### src/rtl/ddc_stream_sender.sv
// ddc_stream_sender
//   Round-robin packetiser for NR DDC receive streams on the Ethernet
//   transmit path. It scans the stream ready flags and picks one ready
//   stream. It then frames one UDP payload for that stream and hands it to
//   the UDP/IP transmitter a byte at a time.
//
//   Frame layout (big-endian header, then interleaved I/Q bytes):
//     bytes  0..3   per-stream sequence number
//     bytes  4..11  64-bit timestamp, latched when the packet is set up
//     bytes 12..13  bits per sample (24 or 16)
//     bytes 14..15  samples per frame
//     bytes 16..    sample bytes taken from the selected stream's rx_data
//
// Ports
//   tx_clock           transmit clock; all logic uses its rising edge
//   reset_n            asynchronous active-low reset
//   run                streaming enable
//   sample24           1 = 24-bit samples (6 bytes per I/Q pair), 0 = 16-bit (4 bytes)
//   samples_per_frame  I/Q samples per packet (1..255)
//   fifo_ready[NR]     stream k holds a complete frame
//   rx_data[8*NR]      byte k*8+:8 is the output of stream k's FIFO
//   udp_tx_enable      transmitter grants the pending request
//   udp_tx_active      transmitter consumes udp_tx_data this cycle
//   udp_tx_request     a packet is pending or being sent
//   udp_tx_length      UDP payload length in bytes
//   udp_tx_data        current payload byte
//   port_ID            source-port offset (PORT_BASE + stream)
//   fifo_rdreq[NR]     read strobe for each stream
//   phy_ready          no DDC packet in progress or pending
module ddc_stream_sender #(
  parameter int NR        = 4,
  parameter int PORT_BASE = 11,
  parameter int TIMEOUT   = 250000000
) (
  input  logic            tx_clock,
  input  logic            reset_n,
  input  logic            run,
  input  logic            sample24,
  input  logic [15:0]     samples_per_frame,
  input  logic [NR-1:0]   fifo_ready,
  input  logic [8*NR-1:0] rx_data,
  input  logic            udp_tx_enable,
  input  logic            udp_tx_active,
  output logic            udp_tx_request,
  output logic [15:0]     udp_tx_length,
  output logic [7:0]      udp_tx_data,
  output logic [7:0]      port_ID,
  output logic [NR-1:0]   fifo_rdreq,
  output logic            phy_ready
);

  localparam int PW = (NR > 1) ? $clog2(NR) : 1;
  localparam int WW = $clog2(TIMEOUT + 1);

  typedef enum logic [1:0] {IDLE, LOAD, REQ, SEND} state_t;

  state_t          state, state_nxt;
  logic [PW-1:0]   ptr, ptr_next, sel;
  logic [31:0]     seq [NR];
  logic [63:0]     ts, ts_lat;
  logic            s24_lat;
  logic [15:0]     spf_lat;
  logic [15:0]     byte_no;
  logic [WW-1:0]   wd;
  logic            timeout;
  logic            last_byte;
  logic            rd_window;
  logic [31:0]     seq_sel;
  logic [7:0]      rx_sel;

  assign seq_sel   = seq[sel];
  assign rx_sel    = rx_data[8*sel +: 8];
  assign ptr_next  = (ptr == PW'(NR - 1)) ? '0 : ptr + PW'(1);
  assign last_byte = (state == SEND) && (byte_no == udp_tx_length);
  // The FIFO output trails its read strobe by two consumed bytes, so reads
  // start at byte 13 to put the first sample byte on rx_data at byte 16.
  assign rd_window = (byte_no >= 16'd13) && (byte_no <= udp_tx_length - 16'd4);
  assign timeout   = (state != IDLE) && !run && (wd == WW'(TIMEOUT - 1));

  // Byte idx of the frame being sent; header from the per-packet latches,
  // everything past the header straight from the selected stream.
  function automatic logic [7:0] frame_byte(input logic [15:0] idx);
    logic [7:0]  b;
    logic [15:0] bits;
    bits = s24_lat ? 16'd24 : 16'd16;
    case (idx)
      16'd0:   b = seq_sel[31:24];
      16'd1:   b = seq_sel[23:16];
      16'd2:   b = seq_sel[15:8];
      16'd3:   b = seq_sel[7:0];
      16'd4:   b = ts_lat[63:56];
      16'd5:   b = ts_lat[55:48];
      16'd6:   b = ts_lat[47:40];
      16'd7:   b = ts_lat[39:32];
      16'd8:   b = ts_lat[31:24];
      16'd9:   b = ts_lat[23:16];
      16'd10:  b = ts_lat[15:8];
      16'd11:  b = ts_lat[7:0];
      16'd12:  b = bits[15:8];
      16'd13:  b = bits[7:0];
      16'd14:  b = spf_lat[15:8];
      16'd15:  b = spf_lat[7:0];
      default: b = rx_sel;
    endcase
    return b;
  endfunction

  // ---- FSM: state register ----
  always_ff @(posedge tx_clock or negedge reset_n) begin
    if (!reset_n) state <= IDLE;
    else          state <= state_nxt;
  end

  // ---- FSM: next state ----
  always_comb begin
    state_nxt = state;
    case (state)
      IDLE:    if (run && fifo_ready[ptr]) state_nxt = LOAD;
      LOAD:    state_nxt = REQ;
      REQ:     if (udp_tx_enable) state_nxt = SEND;
      SEND:    if (last_byte) state_nxt = IDLE;
      default: state_nxt = IDLE;
    endcase
    if (timeout) state_nxt = IDLE;
  end

  // ---- FSM: combinational outputs ----
  always_comb begin
    fifo_rdreq = '0;
    if ((state == SEND) && udp_tx_active && rd_window && !timeout)
      fifo_rdreq[sel] = 1'b1;
    phy_ready = (state == IDLE) && !(|fifo_ready);
  end

  // ---- timestamp: free-running while run is high ----
  always_ff @(posedge tx_clock or negedge reset_n) begin
    if (!reset_n)  ts <= '0;
    else if (run)  ts <= ts + 64'd1;
    else           ts <= '0;
  end

  // ---- round-robin scan: one stream examined per IDLE cycle ----
  always_ff @(posedge tx_clock or negedge reset_n) begin
    if (!reset_n) begin
      ptr <= '0;
      sel <= '0;
    end else if (!run) begin
      ptr <= '0;
    end else if (state == IDLE) begin
      if (fifo_ready[ptr]) sel <= ptr;
      ptr <= ptr_next;
    end
  end

  // ---- packet setup: width, length, timestamp and port latched in LOAD ----
  always_ff @(posedge tx_clock or negedge reset_n) begin
    if (!reset_n) begin
      udp_tx_length <= '0;
      port_ID       <= '0;
      ts_lat        <= '0;
      s24_lat       <= 1'b0;
      spf_lat       <= '0;
    end else if (state == LOAD) begin
      udp_tx_length <= 16'd16 + samples_per_frame * (sample24 ? 16'd6 : 16'd4);
      port_ID       <= 8'(PORT_BASE) + 8'(sel);
      ts_lat        <= ts;
      s24_lat       <= sample24;
      spf_lat       <= samples_per_frame;
    end
  end

  // ---- byte engine: request handshake and byte sequencing ----
  always_ff @(posedge tx_clock or negedge reset_n) begin
    if (!reset_n) begin
      udp_tx_request <= 1'b0;
      udp_tx_data    <= '0;
      byte_no        <= '0;
    end else if (timeout) begin
      udp_tx_request <= 1'b0;
    end else begin
      case (state)
        LOAD: udp_tx_request <= 1'b1;
        REQ: begin
          if (udp_tx_enable) begin
            byte_no     <= '0;
            udp_tx_data <= frame_byte(16'd0);
          end
        end
        SEND: begin
          if (last_byte) begin
            udp_tx_request <= 1'b0;
          end else if (udp_tx_active) begin
            byte_no     <= byte_no + 16'd1;
            udp_tx_data <= frame_byte(byte_no + 16'd1);
          end
        end
        default: ;
      endcase
    end
  end

  // ---- sequence counters: bump on a completed packet, clear when stopped ----
  always_ff @(posedge tx_clock or negedge reset_n) begin
    if (!reset_n) begin
      for (int k = 0; k < NR; k++) seq[k] <= '0;
    end else if ((state == IDLE) && !run) begin
      for (int k = 0; k < NR; k++) seq[k] <= '0;
    end else if (last_byte && !timeout) begin
      seq[sel] <= seq[sel] + 32'd1;
    end
  end

  // ---- watchdog: counts cycles stuck outside IDLE with run low ----
  always_ff @(posedge tx_clock or negedge reset_n) begin
    if (!reset_n)                              wd <= '0;
    else if ((state == IDLE) || run || timeout) wd <= '0;
    else                                       wd <= wd + WW'(1);
  end

endmodule

### config.mk
export PLATFORM = ihp-sg13g2
export DESIGN_NAME = ddc_stream_sender
export DESIGN_NICKNAME = d
export VERILOG_FILES = /design/src/rtl/ddc_stream_sender.sv
export SDC_FILE = /design/constraint.sdc
export NUM_CORES = 1
export LEC_CHECK = 0
export BUFFER_PORTS_ARGS = -buffer_cell sg13g2_buf_2
export CORE_UTILIZATION = 45
export DETAILED_ROUTE_END_ITERATION = 8
export HOLD_SLACK_MARGIN = 0.06
export PLACE_DENSITY = 0.64
export REMOVE_ABC_BUFFERS = 1
export SLEW_MARGIN = 20
export SYNTH_ARGS = -nofsm -noshare
export SYNTH_HDL_FRONTEND = slang
export SYNTH_SLANG_ARGS = --single-unit
### constraint.sdc
create_clock -name tx_clock -period 3.27 [get_ports tx_clock]
set_input_delay 0.1635 -clock tx_clock [delete_from_list [all_inputs] [get_ports tx_clock]]
set_output_delay 0.1635 -clock tx_clock [all_outputs]
set_load 0.005 [all_outputs]
==> results of run 1 <==
## sequential cells by signal (all words and copies together) (netlist names)
name,count
seq,128
state,2
wd,28
udp_tx_data,8
ts,64
spf_lat,16
udp_tx_length,15
port_ID,4
byte_no,16
udp_tx_request,1
ptr,2
ts_lat,64
sel,2
s24_lat,1
## metal layers
layer   track usage, %  part of all wire, %
Metal4           0.225                  3.7
Metal3            15.1                   45
Metal5               0                0.046
Metal2            22.6                   52
## logic make-up after synthesis
kind of cell	Yosys count	synth area share (%)
other cells	1	0.0199
mux	144	9.57
simple gates	795	19.5
flops	351	47.2
buf+inv	333	7.02
xor+xnor	162	6.45
compound gates	384	10.3
## where the power goes
| group | switching (W) | internal, W |
|---|---|---|
| Clock | 0.00128 | 0.00253 |
| Combinational | 0.000596 | 0.000352 |
| Sequential | 0.0000638 | 0.00582 |
| Total | 0.00194 | 0.00870 |
## worst max-delay path, cell delays in order, from the launching register on
cell and delay, ps:
sg13g2_dfrbpq_1 250, sg13g2_buf_2 210, sg13g2_buf_2 230, sg13g2_buf_1 320
sg13g2_buf_1 360, sg13g2_mux4_1 340, sg13g2_nand4_1 490, sg13g2_nand3b_1 210
sg13g2_xor2_1 180, sg13g2_o21ai_1 100
## timing repair
item	CTS	global route
hold buffers	1	0
setup endpoints to repair	0	0
hold endpoints to repair	1	0
## area by class of cell
cell class | instances | area (um^2)
flip-flops and latches | 351 | 17200
inverters | 50 | 272
tie cells | 5 | 36.3
clock inverters | 1 | 5.44
fillers | 4442 | 39900
multi-input cells | 1485 | 16700
clock buffers | 57 | 2590
repair buffers | 351 | 2740
## cells in the mapped netlist, types with 26 or more instances
| master | n | share of area [%] |
|---|---|---|
| sg13g2_nand3_1 | 203 | 5.1 |
| sg13g2_inv_1 | 50 | 0.75 |
| sg13g2_mux4_1 | 44 | 4.6 |
| sg13g2_o21ai_1 | 244 | 6.1 |
| sg13g2_nor2_1 | 94 | 1.9 |
| sg13g2_dfrbpq_1 | 351 | 47 |
| sg13g2_a21oi_1 | 63 | 1.6 |
| sg13g2_a22oi_1 | 37 | 1.1 |
| sg13g2_nor2b_1 | 40 | 1.0 |
| sg13g2_nand2_1 | 164 | 3.3 |
| sg13g2_xor2_1 | 75 | 3.0 |
| sg13g2_nand2b_1 | 35 | 0.87 |
| sg13g2_nand4_1 | 35 | 1.0 |
| sg13g2_xnor2_1 | 87 | 3.5 |
| sg13g2_and2_1 | 88 | 2.2 |
| sg13g2_buf_1 | 215 | 4.3 |
| sg13g2_nor4_1 | 26 | 0.78 |
| sg13g2_mux2_1 | 100 | 5.0 |
| sg13g2_nor3_1 | 42 | 1.0 |
| sg13g2_buf_2 | 59 | 1.5 |
## through the flow
step	TNS, ps	cell area, um^2
3_3_place_gp	0	36900
3_5_place_dp	0	36900
2_1_floorplan	-16150	34200
5_1_grt	0	39500
4_1_cts	0	39500
6_report	0	39500
## path summary, 6_finish.rpt
check	from	to	slack [ps]	cells past startpoint
setup / recovery	sel[0]	seq[61]	430	9
hold / removal	reset_n	ts[58]	140	1
setup reg to reg	sel[0]	seq[61]	430	9
hold reg to reg	port_ID[0]	port_ID[0]	280	2
max in group asynchronous	reset_n	udp_tx_length[6]	2020	5
min in group tx_clock	samples_per_frame[14]	spf_lat[14]	150	2
==> run_results.csv, run 1 <==
group,metric,value,unit
clock_network,ctsResizeCount,0,
global_route,antenna_violations_before_repair,0,
power_and_ir_drop,report.power.total,0.0106,W
critical_path,start_kind,"flop",
sta,clock.fmax,352,MHz
layout,final_layout_size_suffix_gt1_share,6.91,%
routing,route.metal3.wl,32.8,mm
floorplan,die_width,320,um
routing,initialDrtViolationCount,984,
power_and_ir_drop,vdd_ir_drop_max,5750,uV
layout,mostFrequentLayoutCells,"sg13g2_dfrbpq_1 (351), sg13g2_buf_1 (253), sg13g2_o21ai_1 (244), sg13g2_nand3_1 (203), sg13g2_nand2_1 (164)",
placed_design,post_detail_place_hpwl,57.9,mm
sta,number_of_max_fanout_violations_in_the_final_report,0,
global_route,gr_overflow_total,0,
flow_run,timing.max_cap.violations,0,
global_route,grt_start_max_net_pins,9,
sta,min_clock_period_post_route,2840,ps
global_route,grt_pass1_wl,114,mm
global_route,grt_pass1_vias,16300,
power_and_ir_drop,p_leak,2730,nW
routing,drc_errors,0,
layout,finalNetCount,2355,
synthesis,synthesis.area_per_instance,16.8,um^2
clock_network,clkTransAtPathRegs,20,ps
clock_network,cts_root_buffer,"sg13g2_buf_16",
sta,post_layout_worst_setup_margin,425,ps
routing,wl_per_cell,31.9,um
critical_path,worstPathRequired,3410,ps
worst_hold_path,min_path_type,"input port to asynchronous set/reset pin",
synthesis,synthesis.instances,2170,
global_route,grt_use_total,9.31,%
power_and_ir_drop,power_density,269,nW/um^2
synthesis,dominantRegCellSynth,"sg13g2_dfrbpq_1",
layout,synthToLayoutAreaGrowth,8.43,%
floorplan,num_rows,74,
critical_path,timing_worst_setup_path_type,"flop to flop",
routing,metal2_length,37.9,mm
synthesis,yosysWarnings,1,
placed_design,place.gp.congestion,0.472,
layout,final_cells,2300,
critical_path,setup.worst_path.end_class,"flop",
clock_network,htreeDepth,3,
floorplan,io-pin-count,96,
sta,slew_viol_final,0,
placed_design,preCtsSetupSlack,421,ps
clock_network,cts_buffers,53,
routing,postRouteWirelength,73.3,mm
routing,drt-pass1-iter-count,4,
sta,slew_headroom,77.9,%
clock_network,worst_skew_pair.late_latency,280,ps
run_status,run_status,"completed",
floorplan,initial_core_util,45.9,%
critical_path,path_max_fanout,8,
synthesis,synth_seq_area_share,47.2,%
layout,leading_cell_type_in_the_layout_fill_and_taps_excluded,"sg13g2_dfrbpq_1",
critical_path,arrival,2990,ps
floorplan,core_area,79500,um^2
layout,antennaDiodeCount,0,
synthesis,yosys_register_bits,351,
floorplan,chipHeight,320,um
clock_network,postCtsSetupRepairBufs,0,
synthesis,synthDistinctLibCells,35,
clock_network,clock_path_buffers,3,
routing,dr_wl_metal4,2.68,mm
sta,rsz_0062_raised_after_global_routing,"no",
placed_design,port_buffers,90,
floorplan,nWellTaps,0,
sta,setup_viol_count_final,0,
routing,drt-vias-per-instance,6.92,
routing,antenna_violating_nets_post_route,0,
placed_design,dp_cells,2241,
sta,fin_crit_sh,87.0,%
layout,post-route-util,49.7,%
floorplan,fp.dieArea,102000,um^2
sta,worst_hold_slack,136,ps
routing,routed-via-count,15900,
clock_network,cts_tree,"built",
sta,hold_violations_final,0,
sta,fin_worst_skew,7.46,ps
synthesis,mappedNetlistArea,36500,um^2
sta,tightest_slew,555,ps
clock_network,clock_sink_count,351,
(Power assumes the default switching activity.)
==> run 2, diff against run 1 <==
--- a/config.mk
+++ b/config.mk
@@ -5,8 +5,10 @@
 export SDC_FILE = /design/constraint.sdc
 export NUM_CORES = 1
 export LEC_CHECK = 0
+export ABC_AREA = 1
 export BUFFER_PORTS_ARGS = -buffer_cell sg13g2_buf_2
 export CORE_UTILIZATION = 45
+export CTS_BUF_LIST = sg13g2_buf_8
 export DETAILED_ROUTE_END_ITERATION = 8
 export HOLD_SLACK_MARGIN = 0.06
 export PLACE_DENSITY = 0.64
==> run 2 against run 1 <==
Effect of this change:
- non-clock buffer count is 55 lower
- first-iteration DRC count down 14%
- sequential share of layout area increased by 3.3 points
- register-to-register slack got worse by 230 ps
- clock power decreased by 38%
- clock skew increased by 1.8 ps
- combinational power increased by 110%
- total power increased by 5.9%
- core utilization down 0.66 points
- sequential power rose by 18%
- synthesized cell count increased by 8.2%
- largest power group unchanged
==> run_results.csv, run 2 <==
group,metric,value,unit
layout,leading_cell_type_in_the_layout_fill_and_taps_excluded,"sg13g2_nand2_1",
critical_path,cp_slowest_cell,"sg13g2_dfrbpq_1",
floorplan,die_width,310,um
synthesis,yosysWarnings,1,
critical_path,reg2reg_setup_slack,200,ps
layout,largest-register,"seq",
power_and_ir_drop,p_leak,2530,nW
floorplan,nWellTaps,0,
power_and_ir_drop,report.power.total,0.0113,W
sta,slew_viol_final,0,
layout,mostFrequentLayoutCells,"sg13g2_nand2_1 (462), sg13g2_dfrbpq_1 (351), sg13g2_inv_1 (223), sg13g2_nor2_1 (220), sg13g2_o21ai_1 (214)",
synthesis,synthDominantAreaCellType,"sg13g2_dfrbpq_1",
floorplan,initial_core_util,45.6,%
sta,fin_worst_skew,9.31,ps
floorplan,core_area,74900,um^2
floorplan,num_rows,72,
sta,hold_violations_final,0,
clock_network,cts_root_buffer,"sg13g2_buf_8",
placed_design,placed_cell_area,35000,um^2
routing,drc_errors,0,
clock_network,clkTransAtPathRegs,30,ps
clock_network,cts_buffers,53,
critical_path,rr_worst_depth,22,
clock_network,clock_path_buffers,3,
placed_design,dp_cells,2459,
synthesis,synth_seq_area_share,50.4,%
sta,setup_viol_count_final,0,
synthesis,synthesis.area_per_instance,14.5,um^2
sta,number_of_max_fanout_violations_in_the_final_report,0,
critical_path,start_kind,"flop",
synthesis,synthDistinctLibCells,36,
placed_design,port_buffers,90,
routing,initialDrtViolationCount,844,
global_route,grt_start_max_net_pins,9,
synthesis,dominantRegCellSynth,"sg13g2_dfrbpq_1",
synthesis,synth.cells.most_frequent,"sg13g2_nand2_1 (463), sg13g2_dfrbpq_1 (351), sg13g2_nor2_1 (234)",
layout,reg.largest.list,"seq: 128 flops, ts: 64 flops, ts_lat: 64 flops",
routing,postRouteWirelength,75.1,mm
clock_network,cts_tree,"built",
layout,final_layout_size_suffix_gt1_share,9.26,%
layout,synthToLayoutAreaGrowth,7.69,%
sta,tightest_slew,613,ps
global_route,grt_use_total,9.92,%
routing,drt-vias-per-instance,6.54,
layout,final_cells,2539,
routing,antenna_violating_nets_post_route,0,
critical_path,path_max_fanout,7,
critical_path,setup.worst_path.end_class,"flop",
layout,number_of_flip_flops_in_the_largest_register,128,
power_and_ir_drop,vdd_ir_drop_max,14700,uV
global_route,grt_pass1_vias,16900,
placed_design,place.gp.congestion,0.509,
worst_hold_path,min_delay_worst_endpoint,"spf_lat[1]",
worst_hold_path,hold_path.startpoint,"samples_per_frame[1]",
critical_path,critical_path.most_common_cell,"sg13g2_nand2_1",
placed_design,post_detail_place_hpwl,59.6,mm
global_route,gr_overflow_total,0,
critical_path,regToRegStartpoint,"byte_no[2]",
sta,min_clock_period_post_route,3070,ps
critical_path,worstPathRequired,3450,ps
synthesis,ys_top_cells_by_area,"sg13g2_dfrbpq_1 (50%), sg13g2_nand2_1 (9.8%), sg13g2_o21ai_1 (5.7%), sg13g2_nor2_1 (5.0%), sg13g2_inv_1 (3.5%)",
critical_path,arrival,3250,ps
synthesis,synthMostInstantiatedCell,"sg13g2_nand2_1",
power_and_ir_drop,power_density,307,nW/um^2
synthesis,mappedNetlistArea,34100,um^2
floorplan,fp.dieArea,96300,um^2
routing,routed-via-count,16600,
routing,drt-pass1-iter-count,5,
critical_path,cp.buffers_inverters,3,
critical_path,timing.critical_path.slowest_cell_delay,230,ps
floorplan,chipHeight,310,um
synthesis,netlist.area_leader.share,50.4,%
worst_hold_path,min_path_type,"input port to flop",
critical_path,critical-path-top-delay-family,"simple AND/OR/NAND/NOR gates",
sta,worst_hold_slack,94.0,ps
synthesis,synthesis.instances,2348,
layout,finalNetCount,2594,
layout,antennaDiodeCount,0,
critical_path,timing_worst_setup_path_type,"flop to flop",
layout,design_area,36700,um^2
sta,clock.fmax,326,MHz
routing,wl_per_cell,29.6,um
global_route,grt_pass1_wl,115,mm
worst_hold_path,hold_path_depth,3,
floorplan,io-pin-count,96,
sta,slew_headroom,75.6,%
synthesis,yosys_register_bits,351,
global_route,antenna_violations_before_repair,0,
flow_run,timing.max_cap.violations,0,
critical_path,cp_cell_sequence,"nand2_1, nor2_2, nand3_1, nand3b_1, nor2_2, nand3_1, nor2_1, nand2_1, nor2_1, xnor2_1, and4_1, nand2_1, inv_4, nand2_1, nor2_2, buf_8, buf_1, nand2_1, nand3_1, nor2_1, and2_1, o21ai_1",
critical_path,worst_r2r_endpoint,"udp_tx_data[6]",
run_status,run_status,"completed",
clock_network,worst_skew_pair.late_latency,310,ps
sta,fin_crit_sh,93.9,%
clock_network,clock_sink_count,351,
clock_network,htreeDepth,3,
[run 2: worst max path at each step]
stage	cells after the start	slack, ps	to	from
detailed placement	20	-60	udp_tx_data[3]	byte_no[2]
CTS	21	4	udp_tx_data[7]	byte_no[2]
finish	22	200	udp_tx_data[6]	byte_no[2]
global placement	20	110	udp_tx_data[3]	byte_no[2]
floorplan	5	-1330	port_ID[2]	state[0]
global route	22	-10	udp_tx_data[6]	byte_no[2]
[run 2: through the flow]
| stage | TNS, ps | utilization, % | setup WS, ps |
|---|---|---|---|
| 2_1_floorplan | -100230 | - | -1330 |
| 3_3_place_gp | 0 | 46.8 | 108 |
| 3_5_place_dp | -58.4 | 46.8 | -58.4 |
| 4_1_cts | 0 | 48.7 | 4.37 |
| 5_1_grt | -26.4 | 49.1 | -14.8 |
| 6_report | 0 | 49.1 | 198 |
[run 2: power breakdown]
group          total [W]  switching (W)  internal (W)
Sequential       0.00694       0.000355       0.00658
Clock            0.00236        0.00107       0.00128
Combinational    0.00198        0.00128      0.000694
Total             0.0113        0.00271       0.00856
[run 2: timing repair]
action | in CTS | in global routing
setup endpoints to repair | 1 | 15
gates cloned | 0 | 0
pin swaps | 0 | 8
setup buffers | 0 | 16
hold buffers | 6 | 0
gates resized for setup | 2 | 15
endpoints found under the hold margin | 6 | 0
[run 2: final cells by class]
cell class	count	area, um^2
Tie cell	5	36.3
Multi-Input combinational cell	1598	14400
Clock buffer	57	1340
Fill cell	4425	38100
Sequential cell	351	17200
Clock inverter	1	5.44
Timing Repair Buffer	296	2480
Inverter	231	1290
[run 2: cell families (layout without fill, tap and decap cells)]
family                    Yosys count  count (layout)  share of synthesized area [%]
xor gates and xnor gates           74              74                           3.15
and+or+nand+nor                  1086            1086                           26.1
DFF                               351             351                           50.4
AOI/OAI and AO/OA                 422             422                           11.8
buffers and inverters             398             585                           7.62
muxes                              16              16                          0.851
other                               1               5                         0.0213
[run 2: layer usage]
layer   vias to the layer above  routed length (um)  track usage [%]
Metal5                        -                  28                0
Metal4                        7                2740            0.250
Metal3                      419               36200             17.4
Metal2                     7813               36100             22.5
Metal1                     8355                   -                -
[run 2: worst min-delay path, stage by stage]
cell and delay [ps]:
sg13g2_buf_2 80, sg13g2_nand2_1 60, sg13g2_o21ai_1 50
==> run 3, diff against run 2 <==
--- a/config.mk
+++ b/config.mk
@@ -7,6 +7,7 @@
 export LEC_CHECK = 0
 export ABC_AREA = 1
 export BUFFER_PORTS_ARGS = -buffer_cell sg13g2_buf_2
+export CORE_ASPECT_RATIO = 1.1
 export CORE_UTILIZATION = 45
 export CTS_BUF_LIST = sg13g2_buf_8
 export DETAILED_ROUTE_END_ITERATION = 8
==> run 3 against run 2 <==
Effect of this change:
- sequential cell count is the same
- non-clock buffer count grew 9
- clock power barely moved
- sequential power is essentially flat
- largest cell class unchanged
- sequential share of layout area shrank 0.099 points
- critical endpoint is now udp_tx_data[7]
- critical path type unchanged
==> run_results.csv, run 3 (synthesized netlist as in run 2, its figures left out) <==
group,metric,value,unit
layout,largest-register,"seq",
power_and_ir_drop,vdd_ir_drop_max,8150,uV
routing,drt-vias-per-instance,6.51,
clock_network,cts_root_buffer,"sg13g2_buf_8",
placed_design,place.gp.congestion,0.511,
sta,fin_worst_skew,10.3,ps
global_route,grt_use_total,10.1,%
layout,leading_cell_type_in_the_layout_fill_and_taps_excluded,"sg13g2_nand2_1",
layout,synthToLayoutAreaGrowth,7.92,%
critical_path,timing.critical_path.slowest_cell_delay,240,ps
floorplan,num_rows,76,
global_route,grt_pass1_vias,16800,
placed_design,port_buffers,90,
sta,timing.setup.tns,0,ps
sta,number_of_max_fanout_violations_in_the_final_report,0,
critical_path,worst_r2r_endpoint,"udp_tx_data[7]",
layout,reg.largest.list,"seq: 128 flops, ts: 64 flops, ts_lat: 64 flops",
sta,clock.fmax,328,MHz
routing,drc_errors,0,
critical_path,cp_slowest_cell,"sg13g2_dfrbpq_1",
clock_network,worst_skew_pair.late_latency,310,ps
worst_hold_path,hold_path.startpoint,"samples_per_frame[11]",
sta,tightest_slew,559,ps
floorplan,core_area,75300,um^2
global_route,antenna_violations_before_repair,0,
floorplan,nWellTaps,0,
run_status,run_status,"completed",
global_route,grt_start_max_net_pins,9,
clock_network,clkTransAtPathRegs,30,ps
routing,wl_per_cell,29.5,um
global_route,gr_overflow_total,0,
routing,postRouteWirelength,75.3,mm
critical_path,timing_worst_setup_path_type,"flop to flop",
worst_hold_path,min_path_type,"input port to flop",
sta,fin_crit_sh,93.1,%
sta,min_clock_period_post_route,3050,ps
critical_path,critical_path.most_common_cell,"sg13g2_nand2_1",
sta,hold_violations_final,0,
sta,slew_headroom,77.7,%
routing,drt-pass1-iter-count,5,
clock_network,cts_tree,"built",
critical_path,rr_worst_depth,22,
sta,slew_viol_final,0,
sta,setup_viol_count_final,0,
clock_network,clock_path_buffers,3,
critical_path,regToRegStartpoint,"byte_no[2]",
placed_design,post_detail_place_hpwl,59.8,mm
critical_path,start_kind,"flop",
routing,antenna_violating_nets_post_route,0,
floorplan,chipHeight,324,um
floorplan,fp.dieArea,96300,um^2
floorplan,io-pin-count,96,
layout,antennaDiodeCount,0,
sta,worst_hold_slack,94.0,ps
worst_hold_path,min_delay_worst_endpoint,"spf_lat[11]",
floorplan,die_width,298,um
critical_path,setup.worst_path.end_class,"flop",
worst_hold_path,hold_path_depth,3,
power_and_ir_drop,power_density,307,nW/um^2
critical_path,reg2reg_setup_slack,220,ps
critical_path,worstPathRequired,3440,ps
clock_network,clock_sink_count,351,
layout,finalNetCount,2603,
clock_network,cts_buffers,53,
global_route,grt_pass1_wl,116,mm
critical_path,cp.buffers_inverters,2,
power_and_ir_drop,p_leak,2550,nW
critical_path,critical-path-top-delay-family,"simple AND/OR/NAND/NOR gates",
floorplan,initial_core_util,45.3,%
layout,mostFrequentLayoutCells,"sg13g2_nand2_1 (461), sg13g2_dfrbpq_1 (351), sg13g2_inv_1 (223), sg13g2_nor2_1 (220), sg13g2_o21ai_1 (214)",
layout,number_of_flip_flops_in_the_largest_register,128,
critical_path,cp_cell_sequence,"nand2_2, nor2_2, nand3_1, nand3b_1, nor2_2, nand3_1, nor2_1, nand2_1, nor2_1, xnor2_1, and4_1, nand2_1, inv_4, nand3_1, buf_4, nor2_2, nand2_1, nand4_1, nor2_1, nand2_1, nand2_1, o21ai_1",
routing,initialDrtViolationCount,980,
critical_path,path_max_fanout,7,
clock_network,htreeDepth,3,
layout,final_layout_size_suffix_gt1_share,9.30,%
flow_run,timing.max_cap.violations,0,
critical_path,arrival,3210,ps
routing,routed-via-count,16600,
==> run 3: final cells by class <==
type / instances / area, um^2
fillers: 4461 / 38500
flip-flops and latches: 351 / 17200
multi-input cells: 1598 / 14400
repair buffers: 305 / 2570
clock buffers: 57 / 1340
inverters: 231 / 1290
tie cells: 5 / 36.3
clock inverters: 1 / 5.44
==> run 3: stage by stage <==
| step | cells | cell area [um^2] | total power, W | utilization [%] | setup WS [ps] |
|---|---|---|---|---|---|
| final | 2548 | 36800 | 0.0113 | 48.9 | 225 |
| after global routing | 2548 | 36800 | 0.0117 | 48.9 | -37.6 |
| after CTS | 2528 | 36500 | 0.0112 | 48.5 | 10.2 |
| after detailed placement | 2464 | 35100 | 0.00889 | 46.6 | -43.8 |
| after global placement | 2464 | 35100 | 0.00886 | 46.6 | 23.5 |
| after floorplan | 2185 | 32800 | 0.00805 | - | -1330 |
==> run 3: what timing repair did <==
item / CTS / global route
gates resized for setup: 7 / 11
pin swaps: 0 / 10
setup buffers: 0 / 20
hold endpoints to repair: 6 / 0
setup endpoints to repair: 5 / 35
hold buffers: 6 / 0
cloned: 0 / 0
==> run 3: worst max path at each step <==
| stage | startpoint | end | slack, ps | depth (start not counted) |
|---|---|---|---|---|
| final | byte_no[2] | udp_tx_data[7] | 220 | 22 |
| after global routing | byte_no[2] | udp_tx_data[7] | -40 | 22 |
| after CTS | byte_no[2] | udp_tx_data[7] | 10 | 21 |
| after detailed placement | byte_no[2] | udp_tx_data[7] | -40 | 21 |
| after global placement | byte_no[2] | udp_tx_data[6] | 20 | 20 |
| after floorplan | state[0] | port_ID[2] | -1330 | 5 |
==> run 3: worst min-delay path, delay by kind of cell <==
kind | cells | cell delay, ps
AOI/OAI and AO/OA | 1 | 60
buffers and inverters | 2 | 130
==> run 3: report_power, final <==
part / switching (W) / internal [W]
clock network: 0.00109 / 0.00128
registers: 0.000368 / 0.00658
logic: 0.00126 / 0.000705
total: 0.00272 / 0.00857
==> run 3: per-layer routing <==
metal | wire length (um) | global-route usage (%) | vias up
Metal5 | 57 | 0 | -
Metal4 | 2580 | 0.153 | 7
Metal3 | 34500 | 16.8 | 405
Metal2 | 38200 | 24.4 | 7769
Metal1 | - | - | 8396
